--- config.mk ---
export PLATFORM = ihp-sg13g2
export DESIGN_NAME = key_matrix_scan
export DESIGN_NICKNAME = d
export VERILOG_FILES = /design/src/rtl/keyscan_pkg.sv /design/src/rtl/key_matrix_scan_debounce.sv /design/src/rtl/key_matrix_scan.sv
export SDC_FILE = /design/constraint.sdc
export NUM_CORES = 1
export LEC_CHECK = 0
export BUFFER_PORTS_ARGS = -buffer_cell sg13g2_buf_2
export CAP_MARGIN = 20
export CORE_AREA = 18 18 200 149
export CTS_CLUSTER_SIZE = 4
export DETAILED_ROUTE_END_ITERATION = 10
export DIE_AREA = 0 0 218 167
export PLACE_DENSITY_LB_ADDON = 0.3
export SETUP_SLACK_MARGIN = 0.05
export SYNTH_ARGS = -nofsm -noshare
export SYNTH_HDL_FRONTEND = slang
export SYNTH_SLANG_ARGS = --single-unit
--- constraint.sdc ---
create_clock -name CLK -period 3.95 [get_ports CLK]
set_clock_uncertainty 0.15 [all_clocks]
set_input_delay 0.79 -clock CLK [delete_from_list [all_inputs] [get_ports CLK]]
set_output_delay 0.79 -clock CLK [all_outputs]
set_load 0.1 [all_outputs]
--- src/rtl/keyscan_pkg.sv ---
// Shared constants, scan FSM state encoding and row-drive helper for the key matrix scanner.
package keyscan_pkg;

    localparam int ROWS  = 4;
    localparam int COLS  = 4;
    localparam int NKEYS = ROWS * COLS;

    typedef logic [1:0] scan_state_t;

    localparam scan_state_t DRIVE  = 2'd0;
    localparam scan_state_t SAMPLE = 2'd1;
    localparam scan_state_t NEXT   = 2'd2;

    function automatic logic [ROWS-1:0] row_drive(input logic [1:0] r);
        return ~(4'b0001 << r);
    endfunction

endpackage

--- src/rtl/key_matrix_scan_debounce.sv ---
// Per-key frame-rate debouncer: a key flips only after DEBOUNCE_SCANS consecutive disagreeing frames.
// Optional press pulse output when KEYSCAN_EVENT_EN is defined.
module key_debounce #(
    parameter int DEBOUNCE_SCANS = 4
) (
    input  logic CLK,
    input  logic rst,
    input  logic update,
    input  logic raw,
    output logic key
`ifdef KEYSCAN_EVENT_EN
    ,
    output logic press
`endif
);

    localparam logic [3:0] THRESH_M1 = 4'(DEBOUNCE_SCANS - 1);

    logic [3:0] cnt;

    // Any agreeing frame restarts the count, so a bounce never accumulates.
    always_ff @(posedge CLK or posedge rst) begin
        if (rst) begin
            key <= 1'b1;
            cnt <= 4'd0;
        end else if (update) begin
            if (raw == key) begin
                cnt <= 4'd0;
            end else if (cnt == THRESH_M1) begin
                key <= raw;
                cnt <= 4'd0;
            end else begin
                cnt <= cnt + 4'd1;
            end
        end
    end

`ifdef KEYSCAN_EVENT_EN
    always_ff @(posedge CLK or posedge rst) begin
        if (rst) begin
            press <= 1'b0;
        end else begin
            press <= update && key && !raw && (cnt == THRESH_M1);
        end
    end
`endif

endmodule

--- src/rtl/key_matrix_scan.sv ---
// 4x4 key matrix scanner with per-key frame debouncing.
// Define KEYSCAN_EVENT_EN to add the press_evt one-cycle press pulses.
module key_matrix_scan
    import keyscan_pkg::*;
#(
    parameter int SCAN_DIV       = 1000,
    parameter int DEBOUNCE_SCANS = 4
) (
    input  logic             CLK,
    input  logic             rst,
    output logic [ROWS-1:0]  row_n,
    input  logic [COLS-1:0]  col_n,
    output logic [NKEYS-1:0] keys,
    output logic             scan_done
`ifdef KEYSCAN_EVENT_EN
    ,
    output logic [NKEYS-1:0] press_evt
`endif
);

    logic [COLS-1:0]  col_s1;
    logic [COLS-1:0]  col_s2;
    scan_state_t      state;
    logic [1:0]       row;
    logic [15:0]      div_cnt;
    logic [NKEYS-1:0] raw;
    logic             frame_tick;

    always_ff @(posedge CLK or posedge rst) begin
        if (rst) begin
            col_s1 <= '1;
            col_s2 <= '1;
        end else begin
            col_s1 <= col_n;
            col_s2 <= col_s1;
        end
    end

    // Reset parks in DRIVE with div_cnt = 0 so the first edge starts row 0 cleanly.
    always_ff @(posedge CLK or posedge rst) begin
        if (rst) begin
            state   <= DRIVE;
            row     <= 2'd0;
            div_cnt <= 16'd0;
            row_n   <= '1;
            raw     <= '1;
        end else begin
            case (state)
                DRIVE: begin
                    row_n <= row_drive(row);
                    if (div_cnt == 16'(SCAN_DIV - 1)) begin
                        state <= SAMPLE;
                    end else begin
                        div_cnt <= div_cnt + 16'd1;
                    end
                end
                SAMPLE: begin
                    for (int c = 0; c < COLS; c++) begin
                        raw[{row, 2'(c)}] <= col_s2[c];
                    end
                    row_n <= '1;
                    state <= NEXT;
                end
                NEXT: begin
                    row     <= row + 2'd1;
                    row_n   <= row_drive(row + 2'd1);
                    div_cnt <= 16'd1;
                    state   <= DRIVE;
                end
                default: begin
                    row     <= 2'd0;
                    div_cnt <= 16'd0;
                    row_n   <= '1;
                    state   <= DRIVE;
                end
            endcase
        end
    end

    assign frame_tick = (state == NEXT) && (row == 2'd3);

    always_ff @(posedge CLK or posedge rst) begin
        if (rst) begin
            scan_done <= 1'b0;
        end else begin
            scan_done <= frame_tick;
        end
    end

    for (genvar i = 0; i < NKEYS; i++) begin : g_key
        key_debounce #(
            .DEBOUNCE_SCANS(DEBOUNCE_SCANS)
        ) u_debounce (
            .CLK   (CLK),
            .rst   (rst),
            .update(frame_tick),
            .raw   (raw[i]),
            .key   (keys[i])
`ifdef KEYSCAN_EVENT_EN
            ,
            .press (press_evt[i])
`endif
        );
    end

endmodule
==> summary.md, run 1 <==
| Metric | Value |
|---|---|
| Final Cycle Share | 47.6% |
| CTS Buf Count | 49 |
| Hold depth | 0 |
| Tap Cells | 0 |
| Fill cell count | 1,220 |
| Pre-antenna DRT Iters | 4 |
| Wirelength, routed | 17,700 um |
| Worst reg2reg setup slack | 2.07 ns |
| DPL Wire Length | 12,500 um |
| Worst Setup Start Kind | flop |
| Worst skew pair latency | 0.37 ns |
| GRT overflow | 0 |
| Syn nets | 639 |
| Tmin final | 1.88 ns |
| Crit path DAT | 1.98 ns |
| Rows | 34 |
| Max Used Layer | Metal4 |
| Worst reg2reg path endpoint | g_key[11].u_debounce.key$_DFFE_PP1P_ |
| Status | finished with violations |
| CP Class | reg -> reg |
| Non-Filler Instances | 710 |
| Place WS | 1.75 ns |
| Pwr dens | 266 nW/um^2 |
| Vias per std cell | 6.41 |
| Post-Synthesis Cells | 633 |
| Area growth syn-to-layout | 14.7% |
| Yosys reg bits | 129 |
| Num ports | 27 |
| Clk slew on worst S/H paths | 0.02 ns |
| Vias in the first global route | 4,624 |
| Relative slew slack | 84.1% |
| Total GRT Usage | 6.62% |
| RePlAce Congestion | 0.464 |
| Clock root cell | buf_8 |
| Slew @ Worst Pin | 0.399 ns |
| F_max | 532 MHz |
| Syn Area/Cell | 17.9 sq um |
| Via count | 4,553 |
| Clock buffer depth | 3 |
| Core Area | 23,300 sq um |
| Unrepaired setup endpoints after global routing | no |
| Final instance area | 13,000 sq um |
| Post-CTS Setup Bufs | 0 |
| Area leader, netlist | dfrbpq_1 |
| R2R depth | 8 |
| Peak VDD IR | 0.00304 V |
| Crit. End Element | flop |
| # diodes | 0 |
| Port Buffer Count | 26 |
| Initial core utilization | 48.7% |
| Post_cts resized | 0 |
| Metal2 Routed Length | 9450 um |
| CP required | 4.05 ns |
| Final core utilization | 55.8% |
| Fin. max-slew vios | 0 |
| Post-synthesis sequential area ratio | 55.7% |
| Post-synth top area share | 55.7% |
| Placed Instances | 660 |
| Final hold violations | 0 |
| Final setup fails | 0 |
| First-pass GRT wire length | 28,800 um |
| TNS Setup | 0 ns |
| DR WL/cell | 25.0 um |
| Number of max-cap violations | 0 |
| Yosys warning count | 1 |
| DRC | 0 |
| Cell Area, Synth | 11,300 sq um |
| Die Y | 167 um |
| Layout cell share with drive strength beyond 1 | 12.7% |
| Pin count of the biggest net entering global routing | 17 |
| Failing checks | max-fanout violations |
| Routed wl Metal3 | 8100 um |
| Hold_buf cts | 0 |
| Synth top area cells | dfrbpq_1, o21ai_1, mux2_1 |
| Power Total | 3.46 mW |
| Hold Path Origin | col_s1[3]$_DFF_PP1_ |
| Max-fanout violation count | 1 |
| Netlist cell types | 35 |
| Final #Nets | 717 |
| Die ar. | 36,400 sq um |
| DRT iter0 DRCs | 216 |
| Setup ws final | 2.07 ns |
| Reg2Reg Launch Point | row[1]$_DFFE_PP0N_ |
| WHS Endpoint | col_s2[3]$_DFF_PP1_ |
| Routed Antenna Nets | 0 |
| Metal4 wire length | 190 um |
| Post-DP Area | 11,500 sq um |
| Die width | 218 um |
| Most common cell after layout, fill and taps aside | dfrbpq_1 |
| Worst min path class | reg -> reg |
| Antenna violations before repair | 0 |
| Final hold slack | 0.0390 ns |
| Most frequent cells in the layout | dfrbpq_1, o21ai_1, nand2_1 |
| CTS H-tree lvls | 5 |
| CTS tree | done |
| P_leak | 729 nW |
| Sink Count | 129 |
| Largest fanout on the critical path | 8 |
-- cell usage after synthesis --
library cell / number
and4_1: 1
nand4_1: 10
or2_1: 2
nand2_1: 45
and3_1: 1
or4_1: 1
nor4_2: 7
a21oi_1: 17
buf_1: 25
inv_1: 39
nand2b_1: 34
a21o_1: 4
buf_2: 8
nor4_1: 6
and2_1: 19
or3_1: 3
dfrbpq_1: 129
buf_8: 2
a22oi_1: 2
nor2b_1: 14
nor3_1: 13
xnor2_1: 26
nand3b_1: 13
xor2_1: 3
nor3_2: 1
nand2b_2: 1
buf_4: 6
inv_4: 1
o21ai_1: 93
nor2_1: 40
nor2b_2: 2
nand3_1: 25
or2_2: 1
mux2_1: 38
nor2_2: 1
-- routing by layer --
metal / vias up / GRT usage [%]
Metal1: 2388 / -
Metal2: 2099 / 16.1
Metal3: 66 / 10.9
Metal4: 0 / 0
Metal5: - / 0
-- where the power goes --
part           internal [mW]  switching (mW)
logic                0.00435          0.0178
registers               1.77         0.00229
clock network           1.20           0.473
total                   2.97           0.493
-- registers in the layout (all words and copies together), names as in the netlist --
register              count
div_cnt                  16
state                     2
col_s1                    4
g_key.u_debounce.key     16
col_s2                    4
g_key.u_debounce.cnt     64
raw                      16
row_n                     4
scan_done                 1
row                       2
-- cell families (layout without fill, tap and decap cells) --
group	after synthesis	count (layout)	synth area share, %
multiplexers	38	38	6.08
buffers and inverters	81	158	5.39
flip-flops	129	129	55.7
AO/OA/AOI/OAI	116	116	9.43
AND/OR/NAND/NOR	240	240	19.7
XOR/XNOR	29	29	3.71
-- worst max-delay path, stage by stage, from the launching register on --
cell,delay [ns]
dfrbpq_1,0.23
nor2b_2,0.19
nand2_1,0.13
buf_1,0.19
buf_1,0.19
buf_1,0.16
buf_1,0.17
nor4_2,0.17
mux2_1,0.20
-- final cells by class --
cell class	instances	area, sq um	share of cell area, %
multi-input combinational	423	4420	34.0
clock buffer	49	1500	11.6
inverter	40	223	1.71
clock inverter	1	5.44	0.0418
sequential	129	6320	48.6
timing repair buffer	68	543	4.17
-- how the worst max path moves through the flow --
| stage | start | end | slack, ns |
|---|---|---|---|
| final | row[1]$_DFFE_PP0N_ | g_key[11].u_debounce.key$_DFFE_PP1P_ | 2.07 |
| after CTS | row[1]$_DFFE_PP0N_ | g_key[11].u_debounce.key$_DFFE_PP1P_ | 2.08 |
| after global placement | rst | g_key[2].u_debounce.key$_DFFE_PP1P_ | 1.79 |
| after global routing | row[1]$_DFFE_PP0N_ | g_key[11].u_debounce.key$_DFFE_PP1P_ | 1.96 |
| after detailed placement | rst | g_key[11].u_debounce.cnt[3]$_DFFE_PP0P_ | 1.75 |
| after floorplan | rst | col_s1[0]$_DFF_PP1_ | 0.60 |
(Power assumes the default switching activity.)
==> run 2: changes to the inputs <==
==> constraint.sdc (replaced) <==
create_clock -name CLK -period 1.7 [get_ports CLK]
set_clock_uncertainty 0.15 [all_clocks]
set_input_delay 0.34 -clock CLK [delete_from_list [all_inputs] [get_ports CLK]]
set_output_delay 0.34 -clock CLK [all_outputs]
set_load 0.1 [all_outputs]
==> run 2 against run 1 <==
The run still ends with max-fanout violations unresolved. Total power up 130%. Sequential power up 130%. Critical path depth down 2. Die area unchanged. Hold slack better by 0.0013 ns. Via count down 0.26%.
==> summary.md, run 2 (same netlist as run 1, synthesis figures left out) <==
| Metric | Value |
|---|---|
| Non-Filler Instances | 722 (was 710) |
| Via count | 4,541 (was 4,553) |
| RePlAce Congestion | 0.462 (was 0.464) |
| CTS Buf Count | 49 (unchanged) |
| Most frequent cells in the layout | dfrbpq_1, o21ai_1, nand2_1 (unchanged) |
| Failing checks | max-fanout violations (unchanged) |
| Tap Cells | 0 (unchanged) |
| Top Family by Delay on Critical Path | simple AND/OR/NAND/NOR gates (was buffers and inverters) |
| Post_cts resized | 0 (unchanged) |
| Unrepaired setup endpoints after global routing | no (unchanged) |
| CP required | 1.79 ns (was 4.05 ns) |
| Status | finished with violations (unchanged) |
| GRT overflow | 0 (unchanged) |
| Worst Setup Start Kind | flop (unchanged) |
| Post-CTS Setup Bufs | 0 (unchanged) |
| Post-DP Area | 11,600 sq um (was 11,500 sq um) |
| Wirelength, routed | 17,700 um (about the same) |
| WP buf/inv | 2 (was 4) |
| R2R depth | 6 (was 8) |
| Final #Nets | 729 (was 717) |
| DR WL/cell | 24.5 um (was 25.0 um) |
| Hold depth | 0 (unchanged) |
| Slowest stage delay, CP | 0.24 ns (was 0.23 ns) |
| Die Y | 167 um (unchanged) |
| Vias in the first global route | 4,681 (was 4,624) |
| Antenna violations before repair | 0 (unchanged) |
| Crit. End Element | flop (unchanged) |
| Max-fanout violation count | 1 (unchanged) |
| Crit path cell chain | nor2b_2 -> nand2_1 -> buf_2 -> buf_1 -> nor4_2 -> mux2_1 (was nor2b_2 -> nand2_1 -> buf_1 -> buf_1 -> buf_1 -> buf_1 -> nor4_2 -> mux2_1) |
| Worst skew pair latency | 0.36 ns (was 0.37 ns) |
| Peak VDD IR | 0.00634 V (was 0.00304 V) |
| Rows | 34 (unchanged) |
| Layout cell share with drive strength beyond 1 | 13.3% (was 12.7%) |
| F_max | 656 MHz (was 532 MHz) |
| Number of max-cap violations | 0 (unchanged) |
| Clock buffer depth | 3 (unchanged) |
| Crit path DAT | 1.61 ns (was 1.98 ns) |
| Most common cell after layout, fill and taps aside | dfrbpq_1 (unchanged) |
| Die width | 218 um (unchanged) |
| P_leak | 730 nW (was 729 nW) |
| Relative slew slack | 86.7% (was 84.1%) |
| Clk slew on worst S/H paths | 0.03 ns (was 0.02 ns) |
| Die ar. | 36,400 sq um (unchanged) |
| CTS H-tree lvls | 5 (unchanged) |
| Vias per std cell | 6.29 (was 6.41) |
| Most flop-heavy register | g_key.u_debounce.cnt (unchanged) |
| Num ports | 27 (unchanged) |
| Area growth syn-to-layout | 15.9% (was 14.7%) |
| Pre-antenna DRT Iters | 4 (unchanged) |
| Final instance area | 13,200 sq um (was 13,000 sq um) |
| # diodes | 0 (unchanged) |
| Number of cells on the critical path | 6 (was 8) |
| Fin. max-slew vios | 0 (unchanged) |
| Port Buffer Count | 26 (unchanged) |
| DRT iter0 DRCs | 219 (was 216) |
| Setup ws final | 0.175 ns (was 2.07 ns) |
| Hold_buf cts | 4 (was 0) |
| CP Class | reg -> reg (unchanged) |
| Slew @ Worst Pin | 0.335 ns (was 0.399 ns) |
| Initial core utilization | 48.7% (unchanged) |
| Total GRT Usage | 6.67% (was 6.62%) |
| Worst min path class | reg -> reg (unchanged) |
| Routed Antenna Nets | 0 (unchanged) |
| Pwr dens | 614 nW/um^2 (was 266 nW/um^2) |
| DRC | 0 (unchanged) |
| Power Total | 8.07 mW (was 3.46 mW) |
| CTS tree | done (unchanged) |
| Final hold violations | 0 (unchanged) |
| Core Area | 23,300 sq um (unchanged) |
| Clock root cell | buf_8 (unchanged) |
| Slowest stage cell, crit path | dfrbpq_1 (unchanged) |
| Final Cycle Share | 89.7% (was 47.6%) |
| Max FFs per register | 64 (unchanged) |
| Largest fanout on the critical path | 7 (was 8) |
| DPL Wire Length | 12,600 um (was 12,500 um) |
| Sink Count | 129 (unchanged) |
| Placed Instances | 668 (was 660) |
| TNS Setup | 0 ns (unchanged) |
| Tmin final | 1.53 ns (was 1.88 ns) |
| First-pass GRT wire length | 29,300 um (was 28,800 um) |
| Final setup fails | 0 (unchanged) |
| Pin count of the biggest net entering global routing | 17 (unchanged) |
| Place WS | 0.175 ns (was 1.75 ns) |
## run 2: layout make-up
type,count,area [sq um]
fillers,1191,10200
clock buffers,49,1500
flip-flops and latches,129,6320
repair buffers,80,675
inverters,40,229
multi-input cells,423,4420
clock inverters,1,5.44
## run 2: worst paths after layout
check                                     from                                    to  slack, ns
max                         row[1]$_DFFE_PP0N_  g_key[13].u_debounce.key$_DFFE_PP1P_       0.17
min                        col_s1[0]$_DFF_PP1_                   col_s2[0]$_DFF_PP1_       0.04
max reg2reg                 row[1]$_DFFE_PP0N_  g_key[13].u_debounce.key$_DFFE_PP1P_       0.17
min reg2reg                col_s1[0]$_DFF_PP1_                   col_s2[0]$_DFF_PP1_       0.04
max in group asynchronous                  rst                   raw[15]$_DFFE_PP1P_       0.89
min in group asynchronous                  rst                  state[1]$_DFFE_PP0P_       0.19
## run 2: through the flow
| stage | hold slack, ns | utilization, % |
|---|---|---|
| after CTS | 0.0372 | 56.4 |
| after floorplan | 0.0336 | - |
| after global routing | 0.0434 | 56.4 |
| after detailed placement | 0.0370 | 49.6 |
| after global placement | 0.0375 | 49.6 |
| final | 0.0403 | 56.4 |
## run 2: metal layers
| metal | track usage (%) | share of wire (%) | wire length (um) |
|---|---|---|---|
| Metal2 | 16.6 | 53 | 9470 |
| Metal3 | 10.6 | 45 | 7980 |
| Metal4 | 0.0852 | 1.5 | 257 |
| Metal5 | 0 | 0 | 0 |
## run 2: power breakdown
| part | internal [mW] | total (mW) | switching [mW] |
|---|---|---|---|
| Combinational | 0.0182 | 0.0619 | 0.0436 |
| Clock | 2.78 | 3.90 | 1.12 |
| Sequential | 4.10 | 4.11 | 0.00497 |
